File: src/rtl/phase_sequencer.sv
// Purpose      : one-hot IF/DE/EX/WB phase generator with run/step/stop, wait states and PC breakpoint
// Latency      : one cycle per phase; IF, and WB when wb_mem=1, extend while mem_ready is low
// Backpressure : mem_ready low holds the phase with stall=1; WAIT_MAX waits in one phase abort to IDLE
//
// Sits between the debug/console front end and the KAPPA3 controller. cstate is
// the registered phase itself (IF=0001, DE=0010, EX=0100, WB=1000, IDLE=0000),
// so the controller sees glitch-free phase enables.
//
// Parameters:
//   WAIT_MAX  wait cycles tolerated in one memory phase before timeout (>=1)
//   WAIT_W    width of the wait counter; must be able to hold WAIT_MAX
//   COUNT_W   width of the retired-instruction counter
//
// Ports:
//   clock        in   rising-edge system clock
//   reset        in   asynchronous active-high reset
//   run          in   pulse: start continuous execution from IDLE
//   step         in   pulse: execute exactly one instruction from IDLE
//   stop         in   request halt at the next instruction boundary
//   wb_mem       in   controller has a load/store in WB
//   mem_ready    in   memory completed the current access this cycle
//   pc           in   current PC register value
//   bp_en        in   breakpoint enable
//   bp_addr      in   breakpoint PC
//   cstate       out  one-hot phase, 0000 = IDLE
//   stall        out  memory phase waiting; the top gates every register load with ~stall
//   running      out  cstate != IDLE
//   halt_cause   out  00 stop, 01 step done, 10 breakpoint, 11 memory timeout
//   instr_count  out  retired instruction count
//
// Build option KAPPA3_INSTR_COUNT_EN: when defined, instr_count is a free-running
// COUNT_W counter of retired instructions (wraps, cleared only by reset). When
// undefined, instr_count is tied to zero and no counter flops exist.

module phase_sequencer #(
    parameter int WAIT_MAX = 15,
    parameter int WAIT_W   = 4,
    parameter int COUNT_W  = 32
) (
    input  logic               clock,
    input  logic               reset,
    input  logic               run,
    input  logic               step,
    input  logic               stop,
    input  logic               wb_mem,
    input  logic               mem_ready,
    input  logic [31:0]        pc,
    input  logic               bp_en,
    input  logic [31:0]        bp_addr,
    output logic [3:0]         cstate,
    output logic               stall,
    output logic               running,
    output logic [1:0]         halt_cause,
    output logic [COUNT_W-1:0] instr_count
);

    // The encoding is the one-hot phase vector the controller consumes, so the
    // state register drives cstate directly with no output decode.
    typedef enum logic [3:0] {
        S_IDLE = 4'b0000,
        S_IF   = 4'b0001,
        S_DE   = 4'b0010,
        S_EX   = 4'b0100,
        S_WB   = 4'b1000
    } phase_t;

    typedef enum logic [1:0] {
        MODE_NONE = 2'd0,
        MODE_RUN  = 2'd1,
        MODE_STEP = 2'd2
    } mode_t;

    localparam logic [1:0] CAUSE_STOP    = 2'b00;
    localparam logic [1:0] CAUSE_STEP    = 2'b01;
    localparam logic [1:0] CAUSE_BREAK   = 2'b10;
    localparam logic [1:0] CAUSE_TIMEOUT = 2'b11;

    // The counter holds the number of wait cycles already spent in this phase.
    // When it shows WAIT_MAX-1 and memory is still not ready, the current cycle
    // is wait number WAIT_MAX and the phase is abandoned.
    localparam logic [WAIT_W-1:0] WAIT_LAST = WAIT_W'(WAIT_MAX - 1);

    phase_t             phase_q;
    mode_t              mode_q;
    logic [WAIT_W-1:0]  wait_cnt_q;
    logic               stop_q;       // stop seen since this instruction began

    logic               mem_phase;
    logic               timeout;
    logic               stop_seen;
    logic               bp_hit;

    // ------------------------------------------------------------------
    // Combinational status
    // ------------------------------------------------------------------

    // IF always touches memory; WB only for loads/stores.
    assign mem_phase = (phase_q == S_IF) || ((phase_q == S_WB) && wb_mem);

    // stall must respond in the same cycle mem_ready drops, otherwise the
    // controller would load a register with data that has not arrived.
    assign stall     = mem_phase && !mem_ready;

    // mem_ready=1 in the final allowed cycle still completes the access,
    // because stall is then low.
    assign timeout   = stall && (wait_cnt_q == WAIT_LAST);

    // A stop arriving in the retiring WB cycle itself counts as seen.
    assign stop_seen = stop_q || stop;

    // pc already holds the address of the next instruction during WB, so a
    // match here halts before that instruction is fetched.
    assign bp_hit    = bp_en && (pc == bp_addr);

    assign cstate    = phase_q;
    assign running   = (phase_q != S_IDLE);

    // ------------------------------------------------------------------
    // Phase FSM
    // ------------------------------------------------------------------
    always_ff @(posedge clock or posedge reset) begin
        if (reset) begin
            phase_q    <= S_IDLE;
            mode_q     <= MODE_NONE;
            wait_cnt_q <= '0;
            stop_q     <= 1'b0;
            halt_cause <= CAUSE_STOP;
        end else begin
            case (phase_q)
                S_IDLE: begin
                    // run and step while idle start execution; run wins a tie.
                    // A simultaneous stop vetoes the start and reports a stop
                    // halt. stop alone in IDLE is ignored and never latched.
                    if (run || step) begin
                        if (stop) begin
                            halt_cause <= CAUSE_STOP;
                        end else begin
                            phase_q <= S_IF;
                            mode_q  <= run ? MODE_RUN : MODE_STEP;
                        end
                    end
                end

                default: begin
                    // run/step are ignored while running; stop is latched and
                    // acted upon at the next instruction boundary.
                    if (stop) begin
                        stop_q <= 1'b1;
                    end

                    if (timeout) begin
                        // Abandon the instruction: nothing retires.
                        phase_q    <= S_IDLE;
                        mode_q     <= MODE_NONE;
                        wait_cnt_q <= '0;
                        stop_q     <= 1'b0;
                        halt_cause <= CAUSE_TIMEOUT;
                    end else if (stall) begin
                        wait_cnt_q <= wait_cnt_q + WAIT_W'(1);
                    end else begin
                        wait_cnt_q <= '0;
                        case (phase_q)
                            S_IF: phase_q <= S_DE;
                            S_DE: phase_q <= S_EX;
                            S_EX: phase_q <= S_WB;
                            default: begin
                                // WB retiring: decide whether to fetch the
                                // next instruction or halt, highest priority
                                // first.
                                if (stop_seen) begin
                                    phase_q    <= S_IDLE;
                                    mode_q     <= MODE_NONE;
                                    stop_q     <= 1'b0;
                                    halt_cause <= CAUSE_STOP;
                                end else if (mode_q == MODE_STEP) begin
                                    phase_q    <= S_IDLE;
                                    mode_q     <= MODE_NONE;
                                    stop_q     <= 1'b0;
                                    halt_cause <= CAUSE_STEP;
                                end else if (bp_hit) begin
                                    phase_q    <= S_IDLE;
                                    mode_q     <= MODE_NONE;
                                    stop_q     <= 1'b0;
                                    halt_cause <= CAUSE_BREAK;
                                end else begin
                                    phase_q <= S_IF;
                                end
                            end
                        endcase
                    end
                end
            endcase
        end
    end

    // ------------------------------------------------------------------
    // Retired-instruction counter
    // ------------------------------------------------------------------
`ifdef KAPPA3_INSTR_COUNT_EN
    logic               retire;
    logic [COUNT_W-1:0] count_q;

    // An instruction retires when WB completes without waiting; a timed-out
    // WB never reaches this condition.
    assign retire = (phase_q == S_WB) && !stall;

    always_ff @(posedge clock or posedge reset) begin
        if (reset) begin
            count_q <= '0;
        end else if (retire) begin
            count_q <= count_q + COUNT_W'(1);
        end
    end

    assign instr_count = count_q;
`else
    assign instr_count = '0;
`endif

endmodule

File: config.mk
export PLATFORM = ihp-sg13g2
export DESIGN_NAME = phase_sequencer
export DESIGN_NICKNAME = d
export VERILOG_FILES = /design/src/rtl/phase_sequencer.sv
export SDC_FILE = /design/constraint.sdc
export NUM_CORES = 1
export LEC_CHECK = 0
export BUFFER_PORTS_ARGS = -buffer_cell sg13g2_buf_2
export CORE_ASPECT_RATIO = 0.6
export CORE_MARGIN = 24
export CORE_UTILIZATION = 25
export DETAILED_ROUTE_END_ITERATION = 10
export GPL_ROUTABILITY_DRIVEN = 1
export PLACE_DENSITY_LB_ADDON = 0.3
export REMOVE_ABC_BUFFERS = 1
export SYNTH_ARGS = -nofsm -noshare
export SYNTH_HDL_FRONTEND = slang
export SYNTH_SLANG_ARGS = --single-unit
File: constraint.sdc
create_clock -name clock -period 1.5 [get_ports clock]
set_input_delay 0.075 -clock clock [delete_from_list [all_inputs] [get_ports clock]]
set_output_delay 0.075 -clock clock [all_outputs]
set_load 0.005 [all_outputs]
# Yosys cells after proc, flatten, opt, wreduce, memory -nomap -nowiden
# Cells that the tools add are included.
[totals]
reg_bits = 13
input_bits = 72
word_cells = 70
[classes]
addsub = 1
eq_ne = 12
n_mux = 37
n_reduce_logical = 15
[ops]
columns = ["op", "n"]
rows = [
  ["$mux W2", 19],
  ["$eq A32 B32 Y1", 1],
  ["$mux W4", 7],
  ["$pmux W4 S3", 1],
  ["$mux W1", 10],
  ["$reduce_and A5 Y1", 2],
  ["$eq A4 B4 Y1 const B", 2],
  ["$ne A2 B2 Y1 const B", 3],
  ["$ne A3 B1 Y1 const B", 2],
  ["$reduce_bool A5 Y1", 1],
  ["$add A4 B1 Y4 const B", 1],
  ["$eq A4 B1 Y1 const B", 1],
  ["$eq A4 B2 Y1 const B", 1],
  ["$eq A4 B3 Y1 const B", 1],
  ["$logic_and A1 B1 Y1", 4],
  ["$logic_not A4 Y1", 1],
  ["$reduce_bool A4 Y1", 1],
  ["$logic_or A1 B1 Y1", 3],
  ["$reduce_and A3 Y1", 1],
  ["$reduce_or A3 Y1", 1],
  ["$eq A2 B2 Y1 const B", 1],
  ["$logic_not A1 Y1", 1],
]

# Longest topological paths before layout
# Gate-level depths: netlist (run 1).
[depth]
depth_word = 9
mapped_depth = 7
ltp_nobuf = 7

# Worst setup path before layout (run 1)
# OpenSTA, ideal clock, no wires.
[synth_path]
path_kind = "reg-to-reg"
start = "register phase_q[0] (netlist: cstate[0])"
end = "register mode_q[1]"
arrival_time_ns = 1.085
setup_slack_ns = 0.293
path_stages_with_launch = 8
period_less_slack_ns = 1.207
cell_sequence = "dfrbpq_1 > nand3b_1 > a21o_1 > inv_4 > a221oi_1 > nand4_1 > nand2_2 > mux2_1"
[synth_between]
elab_chain_len = 7
word_cells_on_any_way = 18
[synth_lines]
columns = ["item", "line", "source"]
rows = [
  ["start: declaration", "83", "phase_t phase_q;"],
  ["start signal: assignment", "123", "phase_q <= S_IDLE;"],
  ["start signal: assignment", "138", "phase_q <= S_IF;"],
  ["start signal: assignment", "153", "phase_q <= S_IDLE;"],
  ["$eq A4 B4 Y1", "98", "assign mem_phase = (phase_q == S_IF) || ((phase_q == S_WB) && wb_mem);"],
  ["$logic_and A1 B1 Y1", "98", ""],
  ["$logic_or A1 B1 Y1 *", "98", ""],
  ["$logic_and A1 B1 Y1 *", "102", "assign stall = mem_phase && !mem_ready;"],
  ["named net stall", "51", "output logic stall,"],
  ["$logic_and A1 B1 Y1", "106", "assign timeout = stall && (wait_cnt_q == WAIT_LAST);"],
  ["$ne A3 B1 Y1 (no line), or another cell as far along", "--", ""],
  ["$reduce_and A5 Y1 (no line) or $mux W2 (tied branches)", "--", ""],
  ["end signal: assignment", "139", "mode_q <= run ? MODE_RUN : MODE_STEP;"],
  ["end: declaration", "84", "mode_t mode_q;"],
]
# Mark *: on every way through the listed nets, which the timed path passes. The rest lies on a longest branch.
# A chain may end at the register's enable or synchronous reset.

# Worst setup path after layout (run 1)
[layout_path]
start = "register phase_q[0] (netlist: cstate[0])"
end = "register halt_cause[1]"
[layout_between]
elab_chain_len = 7
word_cells_on_any_way = 18
[layout_lines]
columns = ["item", "line", "source"]
rows = [
  ["$eq A4 B4 Y1", "98", ""],
  ["$logic_and A1 B1 Y1", "98", ""],
  ["$logic_or A1 B1 Y1", "98", ""],
  ["$logic_and A1 B1 Y1", "102", ""],
  ["$logic_and A1 B1 Y1", "106", ""],
  ["$ne A3 B1 Y1 (no line), or another cell as far along", "--", ""],
  ["$reduce_and A5 Y1 (no line) or $mux W2 (tied branches)", "--", ""],
  ["end signal: assignment", "127", "halt_cause <= CAUSE_STOP;"],
  ["end signal: assignment", "136", "halt_cause <= CAUSE_STOP;"],
  ["end signal: assignment", "157", "halt_cause <= CAUSE_TIMEOUT;"],
  ["end: declaration", "53", "output logic [1:0] halt_cause,"],
]
# Parallel ways exist; a longest one is shown, timed or not.

==> impl_metrics.json, run 1 <==
{
  "start_util_pct": 27.0,
  "leakagePower_nw": 339,
  "switching_power_w": 0.000486,
  "endpoint_kind": "flip-flop",
  "period_minus_slack_ps": 1340,
  "cts_root_buf": "buf_4",
  "worst-r2r-setup-slack_ps": 160,
  "fin_worst_skew_ps": 2.04,
  "top_layer": "Metal4",
  "tap_cells": 0,
  "cp_max_fo": 8,
  "area.sequential_sq_um": 637,
  "multi_input_area_sq_um": 1290,
  "htree_levels": 1,
  "outcome": "completed",
  "ys.flop_type": "dfrbpq_1",
  "firstDrtPassIters": 3,
  "yosys-top-cells-area": "dfrbpq_1 (28%), xnor2_1 (18%), buf_1 (10%), a21oi_1 (4.1%), mux2_1 (4.1%)",
  "cts_resized": 0,
  "power_density_nw_per_um2": 497,
  "clock_path_buffers": 2,
  "wl_per_cell_um": 27.7,
  "fanout_violations": 0,
  "ant_nets": 0,
  "synth_most_common_cell": "buf_1",
  "synth.top_cell.area_share_pct": 28.5,
  "yosys_warnings": 1,
  "ys_seq_elements": 13,
  "slew-limit-headroom_pct": 87.9,
  "ctsHoldBuffers": 0,
  "area_growth_pct": 36.1,
  "overflow": 0,
  "grt_pass1_vias": 1371,
  "utilization_pct": 36.7,
  "crit_path_start_kind": "flip-flop",
  "place.port_buffers": 79,
  "tritoncts": "built",
  "cp_data_arrival_time_ps": 1400,
  "comb_power_share_pct": 46.5,
  "fillers": 558,
  "yosys-top-cells-count": "buf_1 (32), xnor2_1 (28), dfrbpq_1 (13)",
  "insertion_delay_ps": 180,
  "drt_iter0_drc": 24,
  "grt_max_degree": 9,
  "core_sq_um": 8300,
  "die_area_sq_um": 20600,
  "nNetsFinal": 331,
  "wl_metal2_mm": 4.55,
  "antenna_found_initial": 0,
  "wl_mm": 7.16,
  "required_ps": 1570,
  "p_clk_share_pct": 10.0,
  "cts_sinks": 13,
  "wl_metal4_um": 2,
  "drive_above_1_share_pct": 33.3,
  "synth-seq-area-share_pct": 28.5,
  "drc_errors": 0,
  "synth.distinct_cells": 30,
  "power.internal_w": 0.00103,
  "timing.fmax_ghz": 0.749,
  "syn_inst": 169,
  "p_sw_share_pct": 32.1,
  "pin_count": 112,
  "die_w_um": 170,
  "synth_top_area_cell": "dfrbpq_1",
  "irDropWorstVdd_mv": 7.42,
  "avgSynthCellArea_sq_um": 13.2,
  "vias_per_cell": 4.84,
  "track_usage_pct": 4.47,
  "gp_routability_congestion": 0.527,
  "setup_viol": 0,
  "wl_metal3_mm": 2.61,
  "cts_setup_buffers": 0,
  "tightest_slew_ps": 304,
  "finalCritPeriodShare_pct": 89.0,
  "vias": 1248,
  "rsz0062_at_grt": "false",
  "grt_pass1_wl_mm": 9.99,
  "die_h_um": 121,
  "dp_hpwl_mm": 6.64,
  "num_antenna_cells": 0,
  "hold_class": "input port to flip-flop",
  "pwr-share-seq_pct": 43.5,
  "syn_area_sq_um": 2240,
  "hold_viol_final": 0,
  "maxCapViolations": 0,
  "rows": 18,
  "path_clk_slew_ps": 50,
  "drv_slew": 0,
  "tns_ps": 0,
  "critPathKind": "flip-flop to flip-flop",
  "cts_inserted_buffers": 3,
  "p_total_w": 0.00151
}
==> placed cells by master, fill, tap and decap left out, drive strengths merged, types with 2 or more instances in the layout <==
cell type / count
nor2: 5
nor3: 2
xnor2: 28
dfrbpq: 13
a21o: 3
o21ai: 7
a21oi: 10
and2: 2
tielo: 32
nand2: 7
nand3: 10
nand4: 8
or2: 2
buf: 90
xor2: 5
nor4: 7
nand2b: 5
inv: 11
mux2: 5
==> worst paths after layout <==
path                                        endpoint  depth (start not counted)                   from
min reg2reg                       stop_q$_DFFE_PP0N_                          2     stop_q$_DFFE_PP0N_
min                            cstate[1]$_DFFE_PP0P_                          3              mem_ready
max                        halt_cause[1]$_DFFE_PP0P_                          8  cstate[0]$_DFFE_PP0P_
max in group asynchronous      cstate[1]$_DFFE_PP0P_                          3                  reset
max reg2reg                halt_cause[1]$_DFFE_PP0P_                          8  cstate[0]$_DFFE_PP0P_
min in group asynchronous      mode_q[1]$_DFFE_PP0P_                          2                  reset
==> critical path, cell delays in order (launching register included) <==
cell and delay [ps]:
dfrbpq_1 240, nand3b_1 130, a21o_1 180, inv_4 40
buf_1 160, nand2_1 130, nand3_1 90, mux2_1 170
a21o_1 100
==> registers in the layout, summed over array words and instances, names as in the netlist <==
| register | count |
|---|---|
| cstate | 4 |
| halt_cause | 2 |
| mode_q | 2 |
| stop_q | 1 |
| wait_cnt_q | 4 |
==> per-layer routing <==
layer,global-route usage (%),vias to the layer above
Metal3,6.29,2
Metal4,0,0
Metal1,-,698
Metal2,12.4,548
Metal5,0,-
==> cell families (layout without fill, tap and decap cells) <==
family	after synthesis	after routing	synth area share, %
AND/OR/NAND/NOR	52	52	22.5
buffers and inverters	43	101	13.5
XOR/XNOR	33	33	21.4
AO/OA/AOI/OAI	22	22	9.73
flip-flops	13	13	28.5
multiplexers	5	5	4.06
other	1	32	0.324
==> power by group through the flow <==
| stage | registers (W) | clock network, W | logic (W) |
|---|---|---|---|
| finish | 0.000658 | 0.000152 | 0.000703 |
| detailed placement | 0.000664 | 0 | 0.000695 |
| global route | 0.000670 | 0.000168 | 0.000776 |
| CTS | 0.000658 | 0.000155 | 0.000699 |
| floorplan | 0.000663 | 0 | 0.000439 |
| global placement | 0.000663 | 0 | 0.000698 |
==> through the flow <==
| step | hold slack, ps | worst slack, ps | instance area [sq um] | instances |
|---|---|---|---|---|
| 3_5_place_dp | 248 | 189 | 3000 | 254 |
| 6_report | 60.7 | 165 | 3040 | 258 |
| 2_1_floorplan | 165 | 187 | 2220 | 167 |
| 4_1_cts | 58.7 | 170 | 3040 | 258 |
| 5_1_grt | 59.5 | 67.1 | 3040 | 258 |
| 3_3_place_gp | 255 | 213 | 3000 | 254 |
==> area by class of cell <==
type,count,share of cell area [%]
Tie cell,32,7.63
Sequential cell,13,20.9
Clock inverter,1,0.179
Inverter,10,1.97
Timing Repair Buffer,87,25.4
Clock buffer,3,1.43
Multi-Input combinational cell,112,42.4
No activity file was read; power rests on OpenSTA's default activity.
==> run 2: changes to the inputs <==
- MAX_ROUTING_LAYER: unset -> Metal4
==> impl_metrics.json, run 2 (synthesis gave the netlist of run 1 again) <==
{
  "drt_iter0_drc": 20,
  "tap_cells": 0,
  "place.port_buffers": 79,
  "worst-r2r-setup-slack_ps": 160,
  "ctsHoldBuffers": 0,
  "start_util_pct": 27.0,
  "die_w_um": 170,
  "rows": 18,
  "wl_metal2_mm": 4.51,
  "irDropWorstVdd_mv": 7.45,
  "outcome": "completed",
  "cts_resized": 0,
  "track_usage_pct": 6.24,
  "cts_setup_buffers": 0,
  "period_minus_slack_ps": 1340,
  "cp_data_arrival_time_ps": 1410,
  "final_common_cell": "buf_2",
  "finalCritPeriodShare_pct": 89.4,
  "tns_ps": 0,
  "required_ps": 1560,
  "area_growth_pct": 36.1,
  "clock_path_buffers": 2,
  "worst-r2r-cell-count": 8,
  "cts_root_buf": "buf_4",
  "final_cell_mix": "buf_2 (79), tielo (32), xnor2_1 (28)",
  "cp_max_fo": 8,
  "path_clk_slew_ps": 50,
  "crit_path_start_kind": "flip-flop",
  "cts_sinks": 13,
  "fanout_violations": 0,
  "wl_metal3_mm": 2.63,
  "maxCapViolations": 0,
  "overflow": 0,
  "dp_hpwl_mm": 6.64,
  "nNetsFinal": 331,
  "htree_levels": 1,
  "cts_inserted_buffers": 3,
  "endpoint_kind": "flip-flop",
  "slew-limit-headroom_pct": 87.9,
  "tightest_slew_ps": 303,
  "antenna_found_initial": 0,
  "grt_max_degree": 9,
  "drv_slew": 0,
  "fillers": 558,
  "grt_pass1_vias": 1390,
  "wl_per_cell_um": 27.9,
  "drive_above_1_share_pct": 33.3,
  "grt_pass1_wl_mm": 9.96,
  "pin_count": 112,
  "timing.fmax_ghz": 0.746,
  "wl_metal4_um": 50,
  "top_layer": "Metal4",
  "critPathKind": "flip-flop to flip-flop",
  "core_sq_um": 8300,
  "gp_routability_congestion": 0.656,
  "leakagePower_nw": 339,
  "power_density_nw_per_um2": 496,
  "die_area_sq_um": 20600,
  "rsz0062_at_grt": "false",
  "ant_nets": 0,
  "hold_class": "input port to flip-flop",
  "vias": 1248,
  "setup_viol": 0,
  "firstDrtPassIters": 4,
  "vias_per_cell": 4.84,
  "drc_errors": 0,
  "insertion_delay_ps": 170,
  "fin_worst_skew_ps": 1.10,
  "die_h_um": 121,
  "hold_viol_final": 0,
  "whs_ps": 65.1,
  "min_path_cells": 3,
  "num_antenna_cells": 0,
  "wl_mm": 7.19,
  "tritoncts": "built"
}
run 2: cell counts in the layout (fill, tap and decap cells not counted):
No cell type changed its count.
run 2: worst paths after layout:
| path | start | end |
|---|---|---|
| hold reg to reg | stop_q$_DFFE_PP0N_ | stop_q$_DFFE_PP0N_ |
| min in group asynchronous | reset | mode_q[1]$_DFFE_PP0P_ |
| max in group asynchronous | reset | cstate[1]$_DFFE_PP0P_ |
| setup / recovery | cstate[0]$_DFFE_PP0P_ | halt_cause[1]$_DFFE_PP0P_ |
| setup reg to reg | cstate[0]$_DFFE_PP0P_ | halt_cause[1]$_DFFE_PP0P_ |
| hold / removal | mem_ready | cstate[1]$_DFFE_PP0P_ |
run 2: metrics by stage:
stage / std cells / util (%) / power (W) / setup slack (ps) / instance area, sq um
floorplan: 167 / - / 0.00110 / 187 / 2220
global placement: 254 / 36.1 / 0.00136 / 213 / 3000
detailed placement: 254 / 36.1 / 0.00136 / 189 / 3000
CTS: 258 / 36.7 / 0.00151 / 170 / 3040
global route: 258 / 36.7 / 0.00161 / 67.1 / 3040
finish: 258 / 36.7 / 0.00151 / 159 / 3040
run 2: layout make-up:
| class | count | area (sq um) | share of cell area [%] |
|---|---|---|---|
| multi-input cells | 112 | 1290 | 42.4 |
| flip-flops and latches | 13 | 637 | 20.9 |
| clock inverters | 1 | 5.44 | 0.179 |
| repair buffers | 87 | 775 | 25.4 |
| clock buffers | 3 | 43.5 | 1.43 |
| inverters | 10 | 59.9 | 1.97 |
| tie cells | 32 | 232 | 7.63 |
run 2: per-layer routing:
| metal | vias up | GRT usage [%] |
|---|---|---|
| Metal5 | - | - |
| Metal4 | 0 | 0 |
| Metal3 | 10 | 6.29 |
| Metal2 | 538 | 12.4 |
| Metal1 | 700 | - |
run 2: power by group:
part	total, W	switching (W)	internal [W]
clock network	0.000150	0.0000736	0.0000758
logic	0.000702	0.000351	0.000352
registers	0.000658	0.0000586	0.000599
total	0.00151	0.000483	0.00103
run 2: critical path, cell delays in order, from the launching register on:
cell,delay (ps)
dfrbpq_1,240
nand3b_1,130
a21o_1,180
inv_4,40
buf_1,160
nand2_1,130
nand3_1,90
mux2_1,170
a21o_1,100
==> run 3: changes to the inputs <==
- ABC_AREA: unset -> 1
==> impl_metrics.json, run 3 <==
{
  "synth.top_cell.area_share_pct": 26.2,
  "grt_pass1_vias": 1562,
  "tap_cells": 0,
  "tightest_slew_ps": 263,
  "final_cell_mix": "buf_2 (79), nor2_1 (37), inv_1 (34)",
  "overflow": 0,
  "syn_inst": 229,
  "cts_resized": 0,
  "fin_worst_skew_ps": 1.84,
  "power_density_nw_per_um2": 476,
  "synth_most_common_cell": "nor2_1",
  "hold_path_end": "mode_q[1]$_DFFE_PP0P_",
  "synth_compound_area_share_pct": 6.40,
  "yosys-top-cells-area": "dfrbpq_1 (26%), nor2_1 (11%), nand2_1 (9.8%), buf_1 (9.5%), inv_1 (7.4%)",
  "critPathKind": "flip-flop to flip-flop",
  "path_clk_slew_ps": 50,
  "drive_above_1_share_pct": 31.1,
  "vias": 1432,
  "yosys-top-cells-count": "nor2_1 (37), inv_1 (33), nand2_1 (33)",
  "cts_sinks": 13,
  "place.port_buffers": 79,
  "fin_area_sq_um": 3200,
  "yosys_warnings": 1,
  "crit_path_start_kind": "flip-flop",
  "cts_root_buf": "buf_4",
  "grt_max_degree": 9,
  "ant_nets": 0,
  "syn_area_sq_um": 2430,
  "firstDrtPassIters": 4,
  "cp_data_arrival_time_ps": 1330,
  "ctsHoldBuffers": 0,
  "drc_errors": 0,
  "synth_xor_area_share_pct": 9.54,
  "timing.fmax_ghz": 0.792,
  "clock_path_buffers": 2,
  "vias_per_cell": 4.59,
  "track_usage_pct": 6.10,
  "die_h_um": 124,
  "hold_viol_final": 0,
  "insertion_delay_ps": 180,
  "final_common_cell": "buf_2",
  "num_antenna_cells": 0,
  "cts_setup_buffers": 0,
  "avgSynthCellArea_sq_um": 10.6,
  "leakagePower_nw": 378,
  "muxShareOfSynthArea_pct": 0,
  "place_area_sq_um": 3150,
  "maxCapViolations": 0,
  "rows": 19,
  "gp_routability_congestion": 0.681,
  "yosys.area_share.simple_pct": 39.2,
  "wl_per_cell_um": 23.4,
  "required_ps": 1560,
  "reg2reg_from": "cstate[3]$_DFFE_PP0P_",
  "finalWorstSetupSlack_ps": 237,
  "min_from": "run",
  "whs_ps": 138,
  "synth-seq-area-share_pct": 26.2,
  "hold_class": "input port to flip-flop",
  "setup_viol": 0,
  "rsz0062_at_grt": "false",
  "die_w_um": 175,
  "antenna_found_initial": 0,
  "r2r-end": "mode_q[1]$_DFFE_PP0P_",
  "start_util_pct": 26.7,
  "nNetsFinal": 385,
  "synth_top_area_cell": "dfrbpq_1",
  "core_sq_um": 9140,
  "die_area_sq_um": 21800,
  "worst-r2r-setup-slack_ps": 240,
  "cp_max_fo": 6,
  "slew-limit-headroom_pct": 89.5,
  "drv_slew": 0,
  "tritoncts": "built",
  "endpoint_kind": "flip-flop",
  "wl_mm": 7.29,
  "dp_hpwl_mm": 6.80,
  "period_minus_slack_ps": 1260,
  "grt_pass1_wl_mm": 10.6,
  "fanout_violations": 0,
  "finalCritPeriodShare_pct": 84.2,
  "ys_seq_elements": 13,
  "min_path_cells": 4,
  "utilization_pct": 35.0,
  "ys.flop_type": "dfrbpq_1",
  "irDropWorstVdd_mv": 3.00,
  "synth.distinct_cells": 25,
  "tns_ps": 0,
  "htree_levels": 1,
  "cts_inserted_buffers": 3,
  "worst-r2r-cell-count": 10,
  "synth_comb_area_leader": "simple AND/OR/NAND/NOR gates",
  "dp_slack_ps": 236,
  "pin_count": 112,
  "drt_iter0_drc": 30,
  "outcome": "completed",
  "area_growth_pct": 31.4
}
-- run 3: metrics by stage --
| stage | instances | total power, W |
|---|---|---|
| floorplan | 228 | 0.00113 |
| global placement | 308 | 0.00138 |
| detailed placement | 308 | 0.00138 |
| CTS | 312 | 0.00153 |
| global route | 312 | 0.00164 |
| finish | 312 | 0.00153 |
-- run 3: cells by family (layout without fill, tap and decap cells) --
logic type	after synthesis	in the layout
other cells	1	32
simple gates	114	114
xor+xnor	16	16
compound gates	16	16
buf+inv	69	121
flops	13	13
-- run 3: critical path, stage by stage (launching register included) --
cell and delay (ps):
dfrbpq_1 230, nor2_2 70, nand3_1 120, o21ai_1 120, nand2_2 100, nor2_2 130, nor2_1 90, nand2_2 70
nand3_1 120, nand2_1 60, nand2_1 50
-- run 3: final cells by class --
class,instances,area (sq um)
repair buffers,80,724
tie cells,32,232
inverters,37,216
multi-input cells,146,1340
clock buffers,3,43.5
clock inverters,1,5.44
flip-flops and latches,13,637
fillers,648,5930
-- run 3: worst max-delay path by stage --
stage | startpoint | endpoint | slack [ps] | cells past startpoint
floorplan | cstate[3]$_DFFE_PP0P_ | mode_q[0]$_DFFE_PP0P_ | 450 | 11
global placement | cstate[3]$_DFFE_PP0P_ | mode_q[1]$_DFFE_PP0P_ | 230 | 10
detailed placement | cstate[3]$_DFFE_PP0P_ | mode_q[0]$_DFFE_PP0P_ | 240 | 10
CTS | cstate[3]$_DFFE_PP0P_ | mode_q[0]$_DFFE_PP0P_ | 220 | 10
global route | cstate[3]$_DFFE_PP0P_ | mode_q[1]$_DFFE_PP0P_ | 90 | 10
finish | cstate[3]$_DFFE_PP0P_ | mode_q[1]$_DFFE_PP0P_ | 240 | 10
-- run 3: where the power goes --
part | switching, W | internal, W
clock network | 0.0000781 | 0.0000759
registers | 0.0000474 | 0.000622
logic | 0.000413 | 0.000289
total | 0.000538 | 0.000986
-- run 3: layer usage --
layer	vias up	global-route usage (%)	routed length (um)
Metal5	-	-	0
Metal4	0	0	16
Metal3	4	7.68	3460
Metal2	615	10.1	3810
Metal1	813	-	-
